This run uses the ASAP7 PDK with modified .lib files. The gates' delay, capacitance and power values were changed, so the results differ from those of the original ASAP7. The other PDK files (.lef, .gds, wire RC) are unchanged.

==> config.mk <==
export PLATFORM = asap7
export DESIGN_NAME = cdb_age_broadcast
export DESIGN_NICKNAME = d
export VERILOG_FILES = /design/src/rtl/cdb_pkg.sv /design/src/rtl/cdb_age_select.sv /design/src/rtl/cdb_age_broadcast.sv
export SDC_FILE = /design/constraint.sdc
export NUM_CORES = 1
export LEC_CHECK = 0
export BC_NLDM_LIB_FILES = /design/modified/asap7sc7p5t_AO_RVT_FF_nldm_211120.lib /design/modified/asap7sc7p5t_INVBUF_RVT_FF_nldm_220122.lib /design/modified/asap7sc7p5t_OA_RVT_FF_nldm_211120.lib /design/modified/asap7sc7p5t_SIMPLE_RVT_FF_nldm_211120.lib /design/modified/asap7sc7p5t_SEQ_RVT_FF_nldm_220123.lib
export BUFFER_PORTS_ARGS = -buffer_cell BUFx2_ASAP7_75t_R
export CORE_MARGIN = 1
export CORE_UTILIZATION = 51
export CORNER = BC
export CTS_CLUSTER_DIAMETER = 5
export CTS_CLUSTER_SIZE = 16
export DETAILED_ROUTE_END_ITERATION = 6
export PLACE_DENSITY = 0.83
export SLEW_MARGIN = 10
export SYNTH_ARGS = -nofsm -noshare
export SYNTH_HDL_FRONTEND = slang
export SYNTH_SLANG_ARGS = --single-unit
==> constraint.sdc <==
# times in ps, capacitances in fF
create_clock -name clock -period 550 [get_ports clock]
set_input_delay 165 -clock clock [delete_from_list [all_inputs] [get_ports clock]]
set_output_delay 165 -clock clock [all_outputs]
set_load 5 [all_outputs]
==> src/rtl/cdb_pkg.sv <==
`default_nettype none
// +--------------------------------------------------------------------------+
// | Package : cdb_pkg                                                        |
// | Purpose : Shared defaults, entry structs and helpers for the aged        |
// |           common-data-bus arbiter/broadcaster.                           |
// | Contents: default widths, CDB_ENTRY, CDB_EARLY_TAG_ENTRY, AGE_MAX().     |
// | Revision: 1.0 - initial release                                          |
// +--------------------------------------------------------------------------+
package cdb_pkg;

  localparam int CDB_N_PORTS = 2;
  localparam int CDB_NUM_CH  = 6;
  localparam int CDB_AGE_W   = 3;
  localparam int CDB_TAG_W   = 6;
  localparam int CDB_DATA_W  = 32;

  // One registered broadcast slot.
  typedef struct packed {
    logic                  valid;
    logic [CDB_TAG_W-1:0]  tag;
    logic [CDB_DATA_W-1:0] data;
  } CDB_ENTRY;

  // One combinational wakeup slot.
  typedef struct packed {
    logic                 valid;
    logic [CDB_TAG_W-1:0] tag;
  } CDB_EARLY_TAG_ENTRY;

  // Starvation threshold for an age counter of the given width.
  function automatic int AGE_MAX(input int age_w);
    return (1 << age_w) - 1;
  endfunction

endpackage
`default_nettype wire

==> src/rtl/cdb_age_select.sv <==
`default_nettype none
// +--------------------------------------------------------------------------+
// | Module  : cdb_age_select                                                 |
// | Purpose : Combinational two-class N-of-M selector. Urgent requesters are |
// |           taken first in ascending index, then the remaining requesters  |
// |           in ascending index, up to N_PORTS picks. Pick k -> port k.     |
// | Ports   : req      in  [NUM_CH]          requesting channels             |
// |           urgent   in  [NUM_CH]          channels at starvation limit    |
// |           grant    out [NUM_CH]          selected channels               |
// |           port_map out [N_PORTS][NUM_CH] one-hot channel per port        |
// | Revision: 1.0 - initial release                                          |
// +--------------------------------------------------------------------------+
module cdb_age_select
  import cdb_pkg::*;
#(
  parameter int N_PORTS = CDB_N_PORTS,
  parameter int NUM_CH  = CDB_NUM_CH
) (
  input  logic [NUM_CH-1:0]               req,
  input  logic [NUM_CH-1:0]               urgent,
  output logic [NUM_CH-1:0]               grant,
  output logic [N_PORTS-1:0][NUM_CH-1:0]  port_map
);

  logic [NUM_CH-1:0] w_cls;
  int                w_picks;

  always_comb begin
    grant    = '0;
    port_map = '0;
    w_cls    = '0;
    w_picks  = 0;
    // Pass 0 walks the urgent class, pass 1 the ordinary requesters.
    for (int pass = 0; pass < 2; pass++) begin
      w_cls = (pass == 0) ? (req & urgent) : (req & ~urgent);
      for (int i = 0; i < NUM_CH; i++) begin
        if (w_cls[i] && (w_picks < N_PORTS)) begin
          grant[i] = 1'b1;
          for (int k = 0; k < N_PORTS; k++) begin
            if (w_picks == k) port_map[k][i] = 1'b1;
          end
          w_picks = w_picks + 1;
        end
      end
    end
  end

endmodule
`default_nettype wire

==> src/rtl/cdb_age_broadcast.sv <==
`default_nettype none
// +--------------------------------------------------------------------------+
// | Module  : cdb_age_broadcast                                              |
// | Purpose : Aged N-port common data bus. Requests at t are granted at t+1, |
// |           the granted FU data is muxed at t+1 (early tags) and broadcast |
// |           registered at t+2. Starving channels become urgent.            |
// | Ports   : clock, reset_n (async active-low), flush (sync squash)         |
// |           req/grant            [NUM_CH]   request / registered grant     |
// |           ch_valid/tag/data    [NUM_CH]   FU result in grant cycle       |
// |           early_valid/tag      [N_PORTS]  combinational wakeup           |
// |           cdb_valid/tag/data   [N_PORTS]  registered broadcast           |
// | Revision: 1.0 - initial release                                          |
// +--------------------------------------------------------------------------+
module cdb_age_broadcast
  import cdb_pkg::*;
#(
  parameter int N_PORTS = CDB_N_PORTS,
  parameter int NUM_CH  = CDB_NUM_CH,
  parameter int AGE_W   = CDB_AGE_W,
  parameter int TAG_W   = CDB_TAG_W,
  parameter int DATA_W  = CDB_DATA_W
) (
  input  logic                             clock,
  input  logic                             reset_n,
  input  logic                             flush,
  input  logic [NUM_CH-1:0]                req,
  output logic [NUM_CH-1:0]                grant,
  input  logic [NUM_CH-1:0]                ch_valid,
  input  logic [NUM_CH-1:0][TAG_W-1:0]     ch_tag,
  input  logic [NUM_CH-1:0][DATA_W-1:0]    ch_data,
  output logic [N_PORTS-1:0]               early_valid,
  output logic [N_PORTS-1:0][TAG_W-1:0]    early_tag,
  output logic [N_PORTS-1:0]               cdb_valid,
  output logic [N_PORTS-1:0][TAG_W-1:0]    cdb_tag,
  output logic [N_PORTS-1:0][DATA_W-1:0]   cdb_data
);

  localparam logic [AGE_W-1:0] C_AGE_MAX = AGE_W'(AGE_MAX(AGE_W));

  logic [NUM_CH-1:0][AGE_W-1:0]   r_age;
  logic [NUM_CH-1:0]              r_grant;
  logic [N_PORTS-1:0][NUM_CH-1:0] r_map;

  logic [NUM_CH-1:0]              w_req_eff;
  logic [NUM_CH-1:0]              w_urgent;
  logic [NUM_CH-1:0]              w_sel;
  logic [N_PORTS-1:0][NUM_CH-1:0] w_map;

  logic [N_PORTS-1:0]             w_mux_valid;
  logic [N_PORTS-1:0][TAG_W-1:0]  w_mux_tag;
  logic [N_PORTS-1:0][DATA_W-1:0] w_mux_data;

  // A flush cycle behaves as if nobody requested: no grants next cycle and
  // every age counter falls back to zero through the "req low" path.
  assign w_req_eff = flush ? '0 : req;

  always_comb begin
    w_urgent = '0;
    for (int i = 0; i < NUM_CH; i++) begin
      w_urgent[i] = w_req_eff[i] && (r_age[i] == C_AGE_MAX);
    end
  end

  cdb_age_select #(
    .N_PORTS (N_PORTS),
    .NUM_CH  (NUM_CH)
  ) u_select (
    .req      (w_req_eff),
    .urgent   (w_urgent),
    .grant    (w_sel),
    .port_map (w_map)
  );

  always_ff @(posedge clock or negedge reset_n) begin
    if (!reset_n) begin
      r_age   <= '0;
      r_grant <= '0;
      r_map   <= '0;
    end else begin
      for (int i = 0; i < NUM_CH; i++) begin
        if (w_req_eff[i] && !w_sel[i]) begin
          r_age[i] <= (r_age[i] == C_AGE_MAX) ? r_age[i] : r_age[i] + 1'b1;
        end else begin
          r_age[i] <= '0;
        end
      end
      r_grant <= w_sel;
      r_map   <= w_map;
    end
  end

  // Port mux: the map is one-hot per port, so OR-reduction selects the
  // owner. Gating by ch_valid turns an invalid owner into an all-zero bubble.
  always_comb begin
    w_mux_valid = '0;
    w_mux_tag   = '0;
    w_mux_data  = '0;
    for (int k = 0; k < N_PORTS; k++) begin
      for (int i = 0; i < NUM_CH; i++) begin
        if (r_map[k][i] && ch_valid[i]) begin
          w_mux_valid[k] = 1'b1;
          w_mux_tag[k]   = w_mux_tag[k] | ch_tag[i];
          w_mux_data[k]  = w_mux_data[k] | ch_data[i];
        end
      end
    end
  end

  assign grant       = r_grant;
  assign early_valid = w_mux_valid & {N_PORTS{~flush}};
  assign early_tag   = w_mux_tag;

  always_ff @(posedge clock or negedge reset_n) begin
    if (!reset_n) begin
      cdb_valid <= '0;
      cdb_tag   <= '0;
      cdb_data  <= '0;
    end else if (flush) begin
      cdb_valid <= '0;
      cdb_tag   <= '0;
      cdb_data  <= '0;
    end else begin
      cdb_valid <= w_mux_valid;
      cdb_tag   <= w_mux_tag;
      cdb_data  <= w_mux_data;
    end
  end

endmodule
`default_nettype wire

==> asap7_excerpts/config.mk <==
# Excerpt of asap7/config.mk
# A value set with ?= is a default, which the design's own settings replace.
export DONT_USE_CELLS          = *x1p*_ASAP7* *xp*_ASAP7*
export DONT_USE_CELLS          += SDF* ICG*
export IO_PLACER_H             ?= M4
export IO_PLACER_V             ?= M5
export MIN_ROUTING_LAYER       ?= M2
export MIN_CLK_ROUTING_LAYER   ?= M4
export MAX_ROUTING_LAYER       ?= M7
==> asap7_excerpts/tech.lef <==
# Excerpt of asap7/lef/asap7_tech_1x_201209.lef
LAYER M1
  TYPE ROUTING ;
  DIRECTION VERTICAL ;
  PITCH 0.036 ;
  WIDTH 0.018 ;
END M1
LAYER M2
  TYPE ROUTING ;
  DIRECTION HORIZONTAL ;
  WIDTH 0.018 ;
  PITCH 0.045 0.036 ;
END M2
LAYER M3
  TYPE ROUTING ;
  DIRECTION VERTICAL ;
  PITCH 0.036 ;
  WIDTH 0.018 ;
END M3
LAYER M4
  TYPE ROUTING ;
  DIRECTION HORIZONTAL ;
  PITCH 0.048 ;
  WIDTH 0.024 ;
END M4
LAYER M5
  TYPE ROUTING ;
  DIRECTION VERTICAL ;
  PITCH 0.048 ;
  WIDTH 0.024 ;
END M5
LAYER M6
  TYPE ROUTING ;
  DIRECTION HORIZONTAL ;
  PITCH 0.064 ;
  WIDTH 0.032 ;
END M6
LAYER M7
  TYPE ROUTING ;
  DIRECTION VERTICAL ;
  PITCH 0.064 ;
  WIDTH 0.032 ;
  TYPE ROUTING ;
  DIRECTION VERTICAL ;
END M7
# Excerpt of asap7/lef/asap7sc7p5t_28_R_1x_220121a.lef
SITE asap7sc7p5t
  CLASS CORE ;
  SIZE 0.054 BY 0.270 ;
END asap7sc7p5t
==> asap7_excerpts/setRC.tcl <==
# Excerpt of asap7/setRC.tcl
# kohm/um and fF/um, for estimates until the routed wires are extracted.
set_layer_rc -layer M2 -resistance 4.62311E-02 -capacitance 1.84542E-01
set_layer_rc -layer M3 -resistance 3.63251E-02 -capacitance 1.53955E-01
set_layer_rc -layer M4 -resistance 2.03083E-02 -capacitance 1.89434E-01
set_layer_rc -layer M5 -resistance 1.93005E-02 -capacitance 1.71593E-01
set_layer_rc -layer M6 -resistance 1.18619E-02 -capacitance 1.76146E-01
set_layer_rc -layer M7 -resistance 1.25311E-02 -capacitance 1.47030E-01
set_wire_rc -signal -resistance 3.23151E-02 -capacitance 1.73323E-01
set_wire_rc -clock -resistance 5.13971E-02 -capacitance 1.44549E-01
==> asap7_excerpts/modified/cells.lib <==
/* Modified .lib (not the original ASAP7 values) */
/* Excerpt of the modified library that the flow read. Cells: for some kinds of gate, the type with
   the most instances after synthesis of run 1. It also covers part of the worst setup path after
   layout of run 1. Some of that path's arcs have their delay table, with only the index points near
   the path's slews and loads. Further tables are examples, with their first few index points only.
   Units and nominal conditions, the same in each file, are given once. Other cells, attributes and
   tables are omitted. */
/* /design/modified/asap7sc7p5t_AO_RVT_FF_nldm_211120.lib (modified) */
library (asap7sc7p5t_AO_RVT_FF_nldm_211120) {
  delay_model : table_lookup;
  capacitive_load_unit (1,ff);
  leakage_power_unit : "1pW";
  time_unit : "1ps";
  voltage_unit : "1V";
  nom_voltage : 0.77;
  lu_table_template (delay_template_7x7_x1) {
    variable_1 : input_net_transition;
    variable_2 : total_output_net_capacitance;
  }
  power_lut_template (power_template_7x7_x1) {
    variable_1 : input_transition_time;
    variable_2 : total_output_net_capacitance;
  }
  cell (AO32x1_ASAP7_75t_R) {
    area : 0.11664;
    leakage_power () {
      value : 111.038;
    }
    pin (Y) {
      direction : output;
      function : "(A1 * A2 * A3) + (B1 * B2)";
      timing () {
        related_pin : "A1";
        timing_sense : positive_unate;
        timing_type : combinational;
        cell_rise (delay_template_7x7_x1) {
          index_1 ("5, 10, 20");
          index_2 ("0.72, 1.44");
          values ( \
            "17.9376, 20.8003", \
            "19.386, 22.2423", \
            "22.2979, 25.1494" \
          );
        }
      }
      internal_power () {
        related_pin : "B2";
        when : "(!A1 * !A2 * !A3 * B1)";
        rise_power (power_template_7x7_x1) {
          index_1 ("5, 10, 20");
          index_2 ("0.72, 1.44, 2.88");
          values ( \
            "0.196492, 0.20364, 0.211752", \
            "0.1909, 0.197549, 0.205599", \
            "0.185431, 0.187855, 0.197005" \
          );
        }
      }
    }
    pin (A1) {
      direction : input;
      capacitance : 0.783866;
      rise_capacitance : 0.776957;
      fall_capacitance : 0.783866;
    }
    pin (A2) {
      direction : input;
      capacitance : 0.662329;
      rise_capacitance : 0.662329;
      fall_capacitance : 0.657607;
    }
    pin (A3) {
      direction : input;
      capacitance : 0.729602;
      rise_capacitance : 0.729602;
      fall_capacitance : 0.724503;
    }
    pin (B1) {
      direction : input;
      capacitance : 0.685132;
      rise_capacitance : 0.684074;
      fall_capacitance : 0.685132;
    }
    pin (B2) {
      direction : input;
      capacitance : 0.624755;
      rise_capacitance : 0.624755;
      fall_capacitance : 0.617517;
    }
  }
}
/* /design/modified/asap7sc7p5t_INVBUF_RVT_FF_nldm_220122.lib (modified) */
library (asap7sc7p5t_INVBUF_RVT_FF_nldm_211120) {
  lu_table_template (delay_template_7x7_x1) {
    variable_1 : input_net_transition;
    variable_2 : total_output_net_capacitance;
  }
  cell (BUFx2_ASAP7_75t_R) {
    area : 0.0729;
    leakage_power () {
      value : 120.03;
    }
    pin (Y) {
      direction : output;
      function : "A";
      timing () {
        related_pin : "A";
        timing_sense : positive_unate;
        timing_type : combinational;
        cell_fall (delay_template_7x7_x1) {
          index_1 ("5, 10, 20, 40");
          index_2 ("1.44, 2.88, 5.76, 11.52, 23.04");
          values ( \
            "15.2704, 17.7903, 22.1399, 30.0538, 45.3967", \
            "17.1376, 19.6594, 23.9757, 31.8872, 47.2471", \
            "20.7008, 23.2325, 27.5519, 35.4152, 50.7667", \
            "26.1209, 28.8002, 33.2668, 41.2335, 56.6045" \
          );
        }
      }
    }
    pin (A) {
      direction : input;
      capacitance : 0.68091;
      rise_capacitance : 0.68091;
      fall_capacitance : 0.680513;
    }
  }
  cell (INVx1_ASAP7_75t_R) {
    area : 0.04374;
    leakage_power () {
      value : 36.204;
    }
    pin (Y) {
      direction : output;
      function : "!A";
      timing () {
        related_pin : "A";
        timing_sense : negative_unate;
        timing_type : combinational;
        cell_rise (delay_template_7x7_x1) {
          index_1 ("5, 10");
          index_2 ("0.72, 1.44");
          values ( \
            "6.58952, 9.09509", \
            "8.46473, 11.2287" \
          );
        }
      }
    }
    pin (A) {
      direction : input;
      capacitance : 0.984551;
      rise_capacitance : 0.984496;
      fall_capacitance : 0.984551;
    }
  }
}
/* /design/modified/asap7sc7p5t_OA_RVT_FF_nldm_211120.lib (modified) */
library (asap7sc7p5t_OA_RVT_FF_nldm_211120) {
  lu_table_template (delay_template_7x7_x1) {
    variable_1 : input_net_transition;
    variable_2 : total_output_net_capacitance;
  }
  power_lut_template (power_template_7x7_x1) {
    variable_1 : input_transition_time;
    variable_2 : total_output_net_capacitance;
  }
  cell (OA21x2_ASAP7_75t_R) {
    area : 0.10206;
    leakage_power () {
      value : 207.188;
    }
    pin (Y) {
      direction : output;
      function : "(A1 * B) + (A2 * B)";
      timing () {
        related_pin : "A1";
        timing_sense : positive_unate;
        timing_type : combinational;
        cell_rise (delay_template_7x7_x1) {
          index_1 ("5, 10");
          index_2 ("1.44, 2.88, 5.76");
          values ( \
            "28.7198, 33.3666, 41.3262", \
            "31.4034, 36.0513, 44.0047" \
          );
        }
      }
      internal_power () {
        related_pin : "B";
        when : "(!A1 * A2)";
        rise_power (power_template_7x7_x1) {
          index_1 ("5, 10, 20");
          index_2 ("1.44, 2.88, 5.76");
          values ( \
            "0.258687, 0.270658, 0.283999", \
            "0.251658, 0.262835, 0.276884", \
            "0.245991, 0.253989, 0.258916" \
          );
        }
      }
    }
    pin (A1) {
      direction : input;
      capacitance : 0.711111;
      rise_capacitance : 0.701638;
      fall_capacitance : 0.711111;
    }
    pin (A2) {
      direction : input;
      capacitance : 0.745763;
      rise_capacitance : 0.745763;
      fall_capacitance : 0.745684;
    }
    pin (B) {
      direction : input;
      capacitance : 0.731769;
      rise_capacitance : 0.731769;
      fall_capacitance : 0.72364;
    }
  }
}
/* /design/modified/asap7sc7p5t_SIMPLE_RVT_FF_nldm_211120.lib (modified) */
library (asap7sc7p5t_SIMPLE_RVT_FF_nldm_250407) {
  lu_table_template (delay_template_7x7) {
    variable_1 : input_net_transition;
    variable_2 : total_output_net_capacitance;
  }
  cell (AND2x2_ASAP7_75t_R) {
    area : 0.08748;
    cell_leakage_power : 167.243;
    leakage_power () {
      value : 167.243;
    }
    pin (Y) {
      direction : output;
      function : "(A * B)";
      timing () {
        related_pin : "A";
        timing_sense : positive_unate;
        timing_type : combinational;
        cell_fall (delay_template_7x7) {
          index_1 ("40, 80, 160");
          index_2 ("5.76, 11.52, 23.04");
          values ( \
            "36.0711, 44.1768, 59.7595", \
            "45.0508, 53.2771, 68.9365", \
            "58.1255, 66.5565, 82.1583" \
          );
        }
      }
      timing () {
        related_pin : "B";
        timing_sense : positive_unate;
        timing_type : combinational;
        cell_fall (delay_template_7x7) {
          index_1 ("10, 20");
          index_2 ("1.44, 2.88, 5.76");
          values ( \
            "17.9072, 20.4871, 24.8846", \
            "21.585, 24.1474, 28.5642" \
          );
        }
      }
    }
    pin (A) {
      direction : input;
      capacitance : 0.814359;
      rise_capacitance : 0.814359;
      fall_capacitance : 0.7981;
    }
    pin (B) {
      direction : input;
      capacitance : 0.830896;
      rise_capacitance : 0.82964;
      fall_capacitance : 0.830896;
    }
  }
  cell (MAJx2_ASAP7_75t_R) {
    area : 0.13122;
    cell_leakage_power : 287.271;
    leakage_power () {
      value : 287.271;
    }
    pin (Y) {
      direction : output;
      function : "(A * B) + (A * C) + (B * C)";
      timing () {
        related_pin : "A";
        timing_sense : positive_unate;
        timing_type : combinational;
        cell_rise (delay_template_7x7) {
          index_1 ("5, 10, 20");
          index_2 ("1.44, 2.88, 5.76");
          values ( \
            "26.6258, 30.7452, 37.7922", \
            "28.9399, 33.0529, 40.0828", \
            "33.5175, 37.6183, 44.6318" \
          );
        }
      }
    }
    pin (A) {
      direction : input;
      capacitance : 0.7393;
      rise_capacitance : 0.7393;
      fall_capacitance : 0.738957;
    }
    pin (B) {
      direction : input;
      capacitance : 1.40078;
      rise_capacitance : 1.38841;
      fall_capacitance : 1.40078;
    }
    pin (C) {
      direction : input;
      capacitance : 1.20631;
      rise_capacitance : 1.20345;
      fall_capacitance : 1.20631;
    }
  }
  cell (NAND2x1_ASAP7_75t_R) {
    area : 0.08748;
    cell_leakage_power : 114.646;
    leakage_power () {
      value : 114.646;
    }
    pin (Y) {
      direction : output;
      function : "(!A) + (!B)";
      timing () {
        related_pin : "A";
        timing_sense : negative_unate;
        timing_type : combinational;
        cell_rise (delay_template_7x7) {
          index_1 ("5, 10");
          index_2 ("0.72, 1.44, 2.88");
          values ( \
            "7.98759, 10.0499, 14.0588", \
            "9.6758, 11.7504, 15.7866" \
          );
        }
      }
    }
    pin (A) {
      direction : input;
      capacitance : 1.28399;
      rise_capacitance : 1.28399;
      fall_capacitance : 1.24392;
    }
    pin (B) {
      direction : input;
      capacitance : 1.28585;
      rise_capacitance : 1.28394;
      fall_capacitance : 1.28585;
    }
  }
  cell (NOR3x1_ASAP7_75t_R) {
    area : 0.16038;
    cell_leakage_power : 63.5176;
    leakage_power () {
      value : 63.5176;
    }
    pin (Y) {
      direction : output;
      function : "(!A * !B * !C)";
      timing () {
        related_pin : "A";
        timing_sense : negative_unate;
        timing_type : combinational;
        cell_rise (delay_template_7x7) {
          index_1 ("5, 10, 20");
          index_2 ("0.72, 1.44, 2.88");
          values ( \
            "12.1158, 15.8435, 23.0099", \
            "14.5765, 18.3542, 25.5407", \
            "17.6854, 22.6582, 30.8994" \
          );
        }
      }
    }
    pin (A) {
      direction : input;
      capacitance : 1.95191;
      rise_capacitance : 1.95191;
      fall_capacitance : 1.94551;
    }
    pin (B) {
      direction : input;
      capacitance : 1.89923;
      rise_capacitance : 1.83222;
      fall_capacitance : 1.89923;
    }
    pin (C) {
      direction : input;
      capacitance : 1.84579;
      rise_capacitance : 1.7715;
      fall_capacitance : 1.84579;
    }
  }
  cell (OR3x1_ASAP7_75t_R) {
    area : 0.08748;
    cell_leakage_power : 150.71;
    leakage_power () {
      value : 150.71;
    }
    pin (Y) {
      direction : output;
      function : "(A) + (B) + (C)";
      timing () {
        related_pin : "C";
        timing_sense : positive_unate;
        timing_type : combinational;
        cell_fall (delay_template_7x7) {
          index_1 ("10, 20");
          index_2 ("0.72, 1.44");
          values ( \
            "30.7424, 34.5659", \
            "33.2794, 37.0854" \
          );
        }
      }
    }
    pin (A) {
      direction : input;
      capacitance : 0.745212;
      rise_capacitance : 0.745212;
      fall_capacitance : 0.743812;
    }
    pin (B) {
      direction : input;
      capacitance : 0.699033;
      rise_capacitance : 0.685664;
      fall_capacitance : 0.699033;
    }
    pin (C) {
      direction : input;
      capacitance : 0.736746;
      rise_capacitance : 0.721806;
      fall_capacitance : 0.736746;
    }
  }
  cell (OR4x1_ASAP7_75t_R) {
    area : 0.10206;
    pin (Y) {
      direction : output;
      function : "(A) + (B) + (C) + (D)";
      timing () {
        related_pin : "C";
        timing_sense : positive_unate;
        timing_type : combinational;
        cell_fall (delay_template_7x7) {
          index_1 ("10, 20, 40");
          index_2 ("0.72, 1.44");
          values ( \
            "38.5976, 42.8725", \
            "41.2304, 45.5", \
            "45.6634, 50.0944" \
          );
        }
      }
    }
    pin (A) {
      direction : input;
      capacitance : 0.7489;
      rise_capacitance : 0.7489;
      fall_capacitance : 0.747133;
    }
    pin (B) {
      direction : input;
      capacitance : 0.699555;
      rise_capacitance : 0.686444;
      fall_capacitance : 0.699555;
    }
    pin (C) {
      direction : input;
      capacitance : 0.698061;
      rise_capacitance : 0.683619;
      fall_capacitance : 0.698061;
    }
    pin (D) {
      direction : input;
      capacitance : 0.718705;
      rise_capacitance : 0.703004;
      fall_capacitance : 0.718705;
    }
  }
  cell (TIEHIx1_ASAP7_75t_R) {
    area : 0.04374;
    cell_leakage_power : 0.959979;
    leakage_power () {
      value : 0.959979;
    }
    pin (H) {
      direction : output;
      function : "1";
    }
  }
  cell (XOR2x2_ASAP7_75t_R) {
    area : 0.16038;
    cell_leakage_power : 189.264;
    leakage_power () {
      value : 189.264;
    }
    pin (Y) {
      direction : output;
      function : "(A * !B) + (!A * B)";
      timing () {
        related_pin : "A";
        timing_sense : non_unate;
        timing_type : combinational;
        cell_rise (delay_template_7x7) {
          index_1 ("5, 10");
          index_2 ("1.44, 2.88, 5.76");
          values ( \
            "38.4923, 42.8002, 50.1337", \
            "40.9374, 45.2522, 52.5841" \
          );
        }
      }
    }
    pin (A) {
      direction : input;
      capacitance : 1.11533;
      rise_capacitance : 1.02897;
      fall_capacitance : 1.11533;
    }
    pin (B) {
      direction : input;
      capacitance : 1.21155;
      rise_capacitance : 1.21155;
      fall_capacitance : 1.20422;
    }
  }
}
/* /design/modified/asap7sc7p5t_SEQ_RVT_FF_nldm_220123.lib (modified) */
library (asap7sc7p5t_SEQ_RVT_FF_nldm_220123) {
  lu_table_template (delay_template_7x7) {
    variable_1 : input_net_transition;
    variable_2 : total_output_net_capacitance;
  }
  power_lut_template (passive_power_template_7x1) {
    variable_1 : input_transition_time;
  }
  cell (DFFASRHQNx1_ASAP7_75t_R) {
    area : 0.37908;
    leakage_power () {
      value : 236.432;
    }
    pin (QN) {
      direction : output;
      function : "IQN";
      timing () {
        related_pin : "CLK";
        timing_sense : non_unate;
        timing_type : rising_edge;
        cell_rise (delay_template_7x7) {
          index_1 ("5, 10");
          index_2 ("0.72, 1.44");
          values ( \
            "50.9826, 55.8566", \
            "53.0734, 57.9614" \
          );
        }
      }
    }
    pin (CLK) {
      direction : input;
      capacitance : 0.608814;
      rise_capacitance : 0.608814;
      fall_capacitance : 0.608579;
      internal_power () {
        when : "(!D * !RESETN * !SETN * !QN)";
        rise_power (passive_power_template_7x1) {
          index_1 ("5, 10, 20");
          values ( \
            "0.43485, 0.428558, 0.422464" \
          );
        }
      }
    }
    pin (D) {
      direction : input;
      capacitance : 0.754349;
      rise_capacitance : 0.754349;
      fall_capacitance : 0.750818;
    }
    pin (RESETN) {
      direction : input;
      capacitance : 0.97152;
      rise_capacitance : 0.97152;
      fall_capacitance : 0.968367;
    }
    pin (SETN) {
      direction : input;
      capacitance : 1.409;
      rise_capacitance : 1.40615;
      fall_capacitance : 1.409;
    }
    ff (IQN,IQNN) {
      clear : "!SETN";
      clocked_on : "CLK";
      next_state : "!D";
      preset : "!RESETN";
    }
  }
}
Results with the modified .lib:
## Cells and area after synthesis of run 1, for the excerpt's cell types

Instances and area:

| library cell | count | total area (um2) |
|---|---|---|
| AO32x1 | 152 | 17.729 |
| DFFASRHQNx1 | 114 | 43.215 |
| INVx1 | 110 | 4.811 |
| OA21x2 | 72 | 7.348 |
| BUFx2 | 69 | 5.030 |
| AND2x2 | 42 | 3.674 |
| OR3x1 | 14 | 1.225 |
| NAND2x1 | 11 | 0.962 |
| XOR2x2 | 7 | 1.123 |
| NOR3x1 | 5 | 0.802 |
| OR4x1 | 4 | 0.408 |
| MAJx2 | 2 | 0.262 |
| TIEHIx1 | 1 | 0.044 |
| other types (27) | 193 | 24.567 |
| total | 796 | 111.202 |

## Cell delays on the worst setup path of the routed design of run 1

Loads are pin plus wire capacitance. Wire resistance can move a delay away from a plain table lookup.

| start of the path | value |
|---|---|
| kind | input -> output |
| arrival at the input port | 165.0 ps |

Arc by arc:

| library cell | pins | transitions | input wire delay (ps) | input transition (ps) | fanout | output load (fF) | cell delay (ps) | arrival at the output (ps) |
|---|---|---|---|---|---|---|---|---|
| BUFx2 | A to Y | fall to fall | 0.2 | 0.6 | 11 | 12.61 | 27.5 | 192.7 |
| AND2x2 | A to Y | fall to fall | 3.3 | 43.8 | 9 | 8.64 | 40.4 | 236.4 |
| OR4x1 | C to Y | fall to fall | 1.6 | 31.1 | 1 | 0.90 | 44.7 | 282.7 |
| OR3x1 | C to Y | fall to fall | 0.1 | 16.9 | 1 | 1.13 | 34.6 | 317.5 |
| AND2x2 | B to Y | fall to fall | 0.1 | 16.5 | 2 | 1.70 | 20.7 | 338.3 |
| BUFx2 | A to Y | fall to fall | 0.1 | 11.1 | 1 | 5.21 | 23.2 | 361.6 |

| at the end point | value |
|---|---|
| arrival time | 362.1 ps |
| data required time | 385.0 ps |
| path slack | 22.9 ps |

Results with the modified .lib:
==> results.yml, run 1 <==
critical_path:
  crit_cells: 6
  path_buf_inv: 2
  reg2regPathDepth: 9
  arrival_ps: 362
  path_delay_family: "simple AND/OR/NAND/NOR gates"
  worstSetupStartpoint: "ch_valid[2]"
  crit_path_end_kind: "primary output"
  worstSetupStartpointType: "primary input"
  crit_end: "early_valid[0]"
  worst-setup-path-type: "in2out"
  required_ps: 385
  critPathMaxStageDelay_ps: 45
  reg2reg_slack_ps: 41
  rr_startpoint: "r_age[9]"
  cp_slowest_cell: "OR4x1"
  reg2reg_to: "r_map[10]"
  crit_chain: "BUFx2, AND2x2, OR4x1, OR3x1, AND2x2, BUFx2"
  crit_path_max_fanout: 11
layout:
  drive_gt1_frac: 0.462
  seq_area_um2: 43.2
  multi_input_area_um2: 57.6
  diodes: 0
  fill_cells: 1111
  nNetsFinal: 1489
  final_util: 0.697
  syn2layout_area_growth_pct: 34.2
job:
  cap_violations: 0
cts:
  clock_latency_ps: 76
  clockRootBuffer: "BUFx4"
  cts_num_sinks: 114
  cts_buffer_depth: 2
  hold_buffers: 0
  post_cts_resized: 0
  tritoncts: "built"
  cts_setup_buffers: 0
  cts-buffers-inserted: 17
  clkTransAtPathRegs_ps: 14
  cts_max_level: 4
detailed_routing:
  m4_length_um: 852
  vias: 11740
  ant_nets: 0
  drcViolationCount: 0
  vias_per_cell: 8.59
  wl_per_cell_um: 3.00
  m3_length_um: 1880
  first_pass_iters: 4
  wl_m2_um: 1020
  initialDrtViolationCount: 522
  wl_um: 4090
pwr:
  power.leakage_nw: 118
  seq_power_share: 0.292
  p_int_w: 0.000639
  pwr-share-comb: 0.259
  p_per_area_mw_per_mm2: 6460
  netSwitchingFraction: 0.336
  ir_drop_mv: 2.25
  total_power_w: 0.000964
  p_sw_w: 0.000324
  clkPwrFrac: 0.449
timing:
  post-route-min-period_ps: 527
  relSlewSlack: 0.177
  rsz0062_at_grt: "false"
  drv_slew: 0
  finalClockSkew_ps: 4.32
  worst_slew_pin_slew_ps: 263
  period_share: 0.958
  clock.fmax_mhz: 1900
  fin_hold_ws_ps: 75.4
  tns_ps: 0
  hold_violations: 0
  finalSetupViolations: 0
min_path:
  holdCritPathClass: "reg2reg"
  min_from: "r_age[3]"
global_route:
  grt_overflow: 0
  grt.total_usage: 0.170
  grt_pass1_wl_um: 5920
  grt_max_degree: 66
  grt_pass1_vias: 10451
place:
  gp_congestion: 0.633
  numPortBuffers: 340
  dp_hpwl_um: 3080
die:
  initial_core_util: 0.519
  die-area_um2: 281
  die_h_um: 16.8
  io_pins: 341
  die_w_um: 16.8
  core_area_um2: 214
  fp-row-count: 54
yosys:
  yosys_warnings: 1
  synth_flop_cell: "DFFASRHQNx1"
  yosysTopAreaCellShare: 0.389
  synth_area_um2: 111
  syn_area_per_cell_um2: 0.140
  synth_area_leaders: "DFFASRHQNx1 (39%), AO32x1 (16%), AO221x1 (12%)"
  ys_ff_latch: 114
  synth_async_sr_flop_share: 1.00
  synth.yosys.seq_area_share: 0.389
  yosysUniqueCellTypes: 40
  yosys.area.top_type: "DFFASRHQNx1"
  syn_inst: 796
run_status:
  status: "finished clean"
-- stage by stage --
stage | std cells | area, um^2 | setup slack [ps]
3_5_place_dp | 1335 | 143 | -7.73
5_1_grt | 1366 | 149 | 15.7
3_3_place_gp | 1335 | 143 | -3.32
6_report | 1366 | 149 | 22.9
4_1_cts | 1366 | 149 | 25.2
2_1_floorplan | 909 | 116 | 11.2
-- worst min path at each step --
stage	to	slack, ps	cells past startpoint
6_report	r_age[3]	75	1
5_1_grt	r_age[0]	77	1
4_1_cts	r_age[0]	75	1
3_5_place_dp	r_age[0]	75	1
3_3_place_gp	r_age[3]	74	1
2_1_floorplan	r_age[3]	71	1
-- logic make-up (layout without fill, tap and decap cells) --
kind of cell / after synthesis / in the layout / synth area share
buf+inv: 184 / 533 / 0.0930
flops: 114 / 114 / 0.389
other cells: 1 / 114 / 0.000393
fa+ha+maj: 2 / 2 / 0.00236
simple gates: 122 / 122 / 0.104
xor+xnor: 13 / 13 / 0.0187
compound gates: 360 / 360 / 0.393
-- power by group through the flow --
| stage | combinational [W] | clock (W) | sequential, W |
|---|---|---|---|
| 2_1_floorplan | 0.000155 | 0 | 0.000287 |
| 3_3_place_gp | 0.000245 | 0 | 0.000288 |
| 3_5_place_dp | 0.000246 | 0 | 0.000288 |
| 4_1_cts | 0.000246 | 0.000432 | 0.000282 |
| 5_1_grt | 0.000256 | 0.000443 | 0.000282 |
| 6_report | 0.000250 | 0.000432 | 0.000281 |
-- area by class of cell --
cell class | count | share of cell area
clock buffer | 24 | 0.0359
clock inverter | 7 | 0.00352
inverter | 110 | 0.0323
multi-input combinational | 497 | 0.386
sequential | 114 | 0.290
tap | 108 | 0.0211
tie | 114 | 0.0334
timing repair buffer | 392 | 0.198
-- per-layer routing --
layer / share of wire / GRT usage
M7: 0 / 0
M6: 0.0012 / 0
M5: 0.081 / 0.0785
M4: 0.21 / 0.0737
M3: 0.46 / 0.337
M2: 0.25 / 0.350
-- layout by cell type (no fill, tap or decap), drive strengths merged, types with 6 or more instances in the layout --
cell,synthesis,final
OAI21,12,12
AO221,89,89
XOR2,7,7
INV,110,117
BUF,74,416
OR3,20,20
DFFASRHQN,114,114
OA21,72,72
AO21,18,18
AND4,6,6
AND2,42,42
TIEHI,1,114
AO32,153,153
OR2,6,6
NAND2,12,12
XNOR2,6,6
AND3,18,18
-- state kept, by name (all words and copies together), names as in the netlist --
name	flops
cdb_data	64
cdb_valid	2
grant	6
r_map	12
r_age	18
cdb_tag	12
-- synthesized netlist by cell type, types with 3 or more instances --
cell type	instances
NAND2x1	11
AO32x1	152
OR3x2	6
NOR3x1	5
AND4x1	5
AND2x2	42
XOR2x2	7
BUFx2	69
INVx1	110
OAI21x1	12
OA211x2	4
AO21x2	5
AO21x1	13
AND3x1	18
AO31x2	3
OR3x1	14
OR4x1	4
AOI211x1	3
NOR2x1	5
DFFASRHQNx1	114
BUFx3	4
XNOR2x2	6
OA21x2	72
AO221x1	89
OR2x2	5
Power figures use the tool's default switching activity.
==> run 2, diff against run 1 <==
--- a/config.mk
+++ b/config.mk
@@ -5,6 +5,7 @@
 export SDC_FILE = /design/constraint.sdc
 export NUM_CORES = 1
 export LEC_CHECK = 0
+export ABC_AREA = 1
 export BC_NLDM_LIB_FILES = /design/modified/asap7sc7p5t_AO_RVT_FF_nldm_211120.lib /design/modified/asap7sc7p5t_INVBUF_RVT_FF_nldm_220122.lib /design/modified/asap7sc7p5t_OA_RVT_FF_nldm_211120.lib /design/modified/asap7sc7p5t_SIMPLE_RVT_FF_nldm_211120.lib /design/modified/asap7sc7p5t_SEQ_RVT_FF_nldm_220123.lib
 export BUFFER_PORTS_ARGS = -buffer_cell BUFx2_ASAP7_75t_R
 export CORE_MARGIN = 1
Results with the modified .lib:
==> run 2 against run 1 <==
Compared with the run above:
- the run now ends with negative setup slack unresolved
- design area is 4.5% higher
- sequential share of layout area shrank 1.2 points
- critical path depth grew 18
- final cell count increased by 7.5%
- critical path type is now in2reg
- largest cell class unchanged
- largest power group unchanged
==> results.yml, run 2 <==
cts:
  cts-buffers-inserted: 17
  clkTransAtPathRegs_ps: 13
  clockRootBuffer: "BUFx4"
  cts_num_sinks: 114
  tritoncts: "built"
  cts_max_level: 4
  clock_latency_ps: 76
  cts_buffer_depth: 2
timing:
  finalWorstSetupSlack_ps: -10.7
  drv_slew: 0
  hold_violations: 0
  fin_hold_ws_ps: 71.2
  relSlewSlack: 0.442
  finalSetupViolations: 9
  clock.fmax_mhz: 1780
  finalClockSkew_ps: 5.41
  worst_slew_pin_slew_ps: 179
  post-route-min-period_ps: 561
  period_share: 1.02
  rsz0062_at_grt: "true"
global_route:
  grt_pass1_vias: 10697
  grt_max_degree: 52
  grt.total_usage: 0.175
  grt_pass1_wl_um: 6060
  grt_overflow: 0
critical_path:
  arrival_ps: 612
  path_buf_inv: 5
  worstSetupStartpoint: "flush"
  critPathMaxStageDelay_ps: 32
  required_ps: 601
  path_delay_family: "simple AND/OR/NAND/NOR gates"
  rr_startpoint: "r_age[0]"
  crit_path_end_kind: "register"
  path_common_cell: "NAND2x1"
  worstSetupStartpointType: "primary input"
  cp_slowest_cell: "AND2x2"
  crit_chain: "BUFx12f, CKINVDCx16, AND2x4, NAND3x2, INVx2, NAND2x1, NAND2x1, NAND2x1, NAND2x2, AO21x2, AO21x2, AOI21x1, INVx2, AOI211x1, BUFx3, NAND2x2, NAND2x2, NAND2x1, NAND2x1, AOI21x1, AND2x2, AOI21x1, NAND3x1, NAND2x1"
  crit_path_max_fanout: 5
  worst-setup-path-type: "in2reg"
detailed_routing:
  vias_per_cell: 8.15
  m4_length_um: 921
  initialDrtViolationCount: 482
  ant_nets: 0
  wl_per_cell_um: 2.87
  wl_um: 4210
  first_pass_iters: 5
  vias: 11960
  wl_m2_um: 1050
  drcViolationCount: 0
  m3_length_um: 1890
yosys:
  ys_ff_latch: 114
  yosys.area.top_type: "DFFASRHQNx1"
  synth.yosys.seq_area_share: 0.388
  yosys_warnings: 1
  yosysMostFrequentCell: "INVx1"
  synth_async_sr_flop_share: 1.00
  synth_area_leaders: "DFFASRHQNx1 (39%), AO32x1 (15%), AO221x1 (10%)"
  yosysTopAreaCellShare: 0.388
  yosys-top-cells-count: "INVx1 (145), AO32x1 (144), DFFASRHQNx1 (114)"
  yosysUniqueCellTypes: 33
  synth_flop_cell: "DFFASRHQNx1"
  syn_area_per_cell_um2: 0.134
  synth_area_um2: 111
  syn_inst: 830
layout:
  largest_reg_flops: 64
  seq_area_um2: 43.2
  drive_gt1_frac: 0.467
  layout_commonest_cell: "BUFx2"
  nNetsFinal: 1590
  diodes: 0
  top_regs: "cdb_data x64, r_age x18"
  syn2layout_area_growth_pct: 40.1
  layout_common_cells: "BUFx2 (340), INVx1 (144), AO32x1 (144), DFFASRHQNx1 (114), TIEHIx1 (114)"
  fill_cells: 1115
  largest_register: "cdb_data"
  multi_input_area_um2: 57.0
place:
  numPortBuffers: 340
  dp_hpwl_um: 3180
  gp_congestion: 0.656
die:
  fp-row-count: 54
  io_pins: 341
  die-area_um2: 281
  die_w_um: 16.8
  initial_core_util: 0.518
  die_h_um: 16.8
  core_area_um2: 215
pwr:
  total_power_w: 0.000936
  power.leakage_nw: 130
  ir_drop_mv: 3.00
  p_per_area_mw_per_mm2: 6000
job:
  cap_violations: 0
min_path:
  min_from: "r_age[6]"
  holdCritPathClass: "reg2reg"
run_status:
  status: "finished with violations"
  violations: "negative setup slack"
-- run 2: kinds of logic after synthesis --
family | share of synthesized area
other | 0.000393
buffers and inverters | 0.104
xor gates and xnor gates | 0.00432
DFF | 0.388
and+or+nand+nor | 0.161
AOI/OAI and AO/OA | 0.341
adders and majority gates | 0.00118
-- run 2: path summary, 6_finish.rpt --
check / endpoint / cells after the start / slack, ps
min reg2reg: r_age[6] / 1 / 71
min in group asynchronous: cdb_tag[10] / 1 / 99
min: r_age[6] / 1 / 71
max reg2reg: r_age[15] / 23 / 6
max in group asynchronous: r_map[3] / 2 / 328
max: r_age[15] / 24 / -11
-- run 2: report_power, final --
group	switching (W)	internal, W
Clock	0.000176	0.000225
Combinational	0.000146	0.000109
Sequential	0.00000722	0.000272
-- run 2: area by class of cell --
type | count | share of cell area
inverters | 154 | 0.0468
clock inverters | 8 | 0.00421
tie cells | 114 | 0.0320
clock buffers | 24 | 0.0302
well taps | 108 | 0.0202
multi-input cells | 497 | 0.365
repair buffers | 449 | 0.224
flip-flops and latches | 114 | 0.277
-- run 2: layer usage --
layer | vias to the layer above | share of wire | GRT usage
M1 | 4011 | - | -
M2 | 5889 | 0.25 | 0.364
M3 | 1709 | 0.45 | 0.339
M4 | 343 | 0.22 | 0.0815
M5 | 8 | 0.082 | 0.0792
M6 | 0 | 0.0019 | 0.00267
M7 | - | 0 | 0
-- run 2: stage by stage --
stage	instance area [um^2]	util	TNS, ps	setup WS, ps	std cells
2_1_floorplan	117	-	-661	-63.7	943
3_3_place_gp	149	0.691	-1517	-95.0	1421
3_5_place_dp	149	0.691	-1741	-106	1421
4_1_cts	155	0.721	-10.9	-3.46	1460
5_1_grt	156	0.725	-163	-19.9	1468
6_report	156	0.725	-58.5	-10.7	1468
-- run 2: timing repair --
action / in CTS / in global routing
setup buffers: 7 / 8
gates resized for setup: 6 / 5
endpoints found under the hold margin: 0 / 0
pin swaps: 21 / 22
setup endpoints to repair: 15 / 15
hold buffers: 0 / 0
gates cloned: 0 / 0
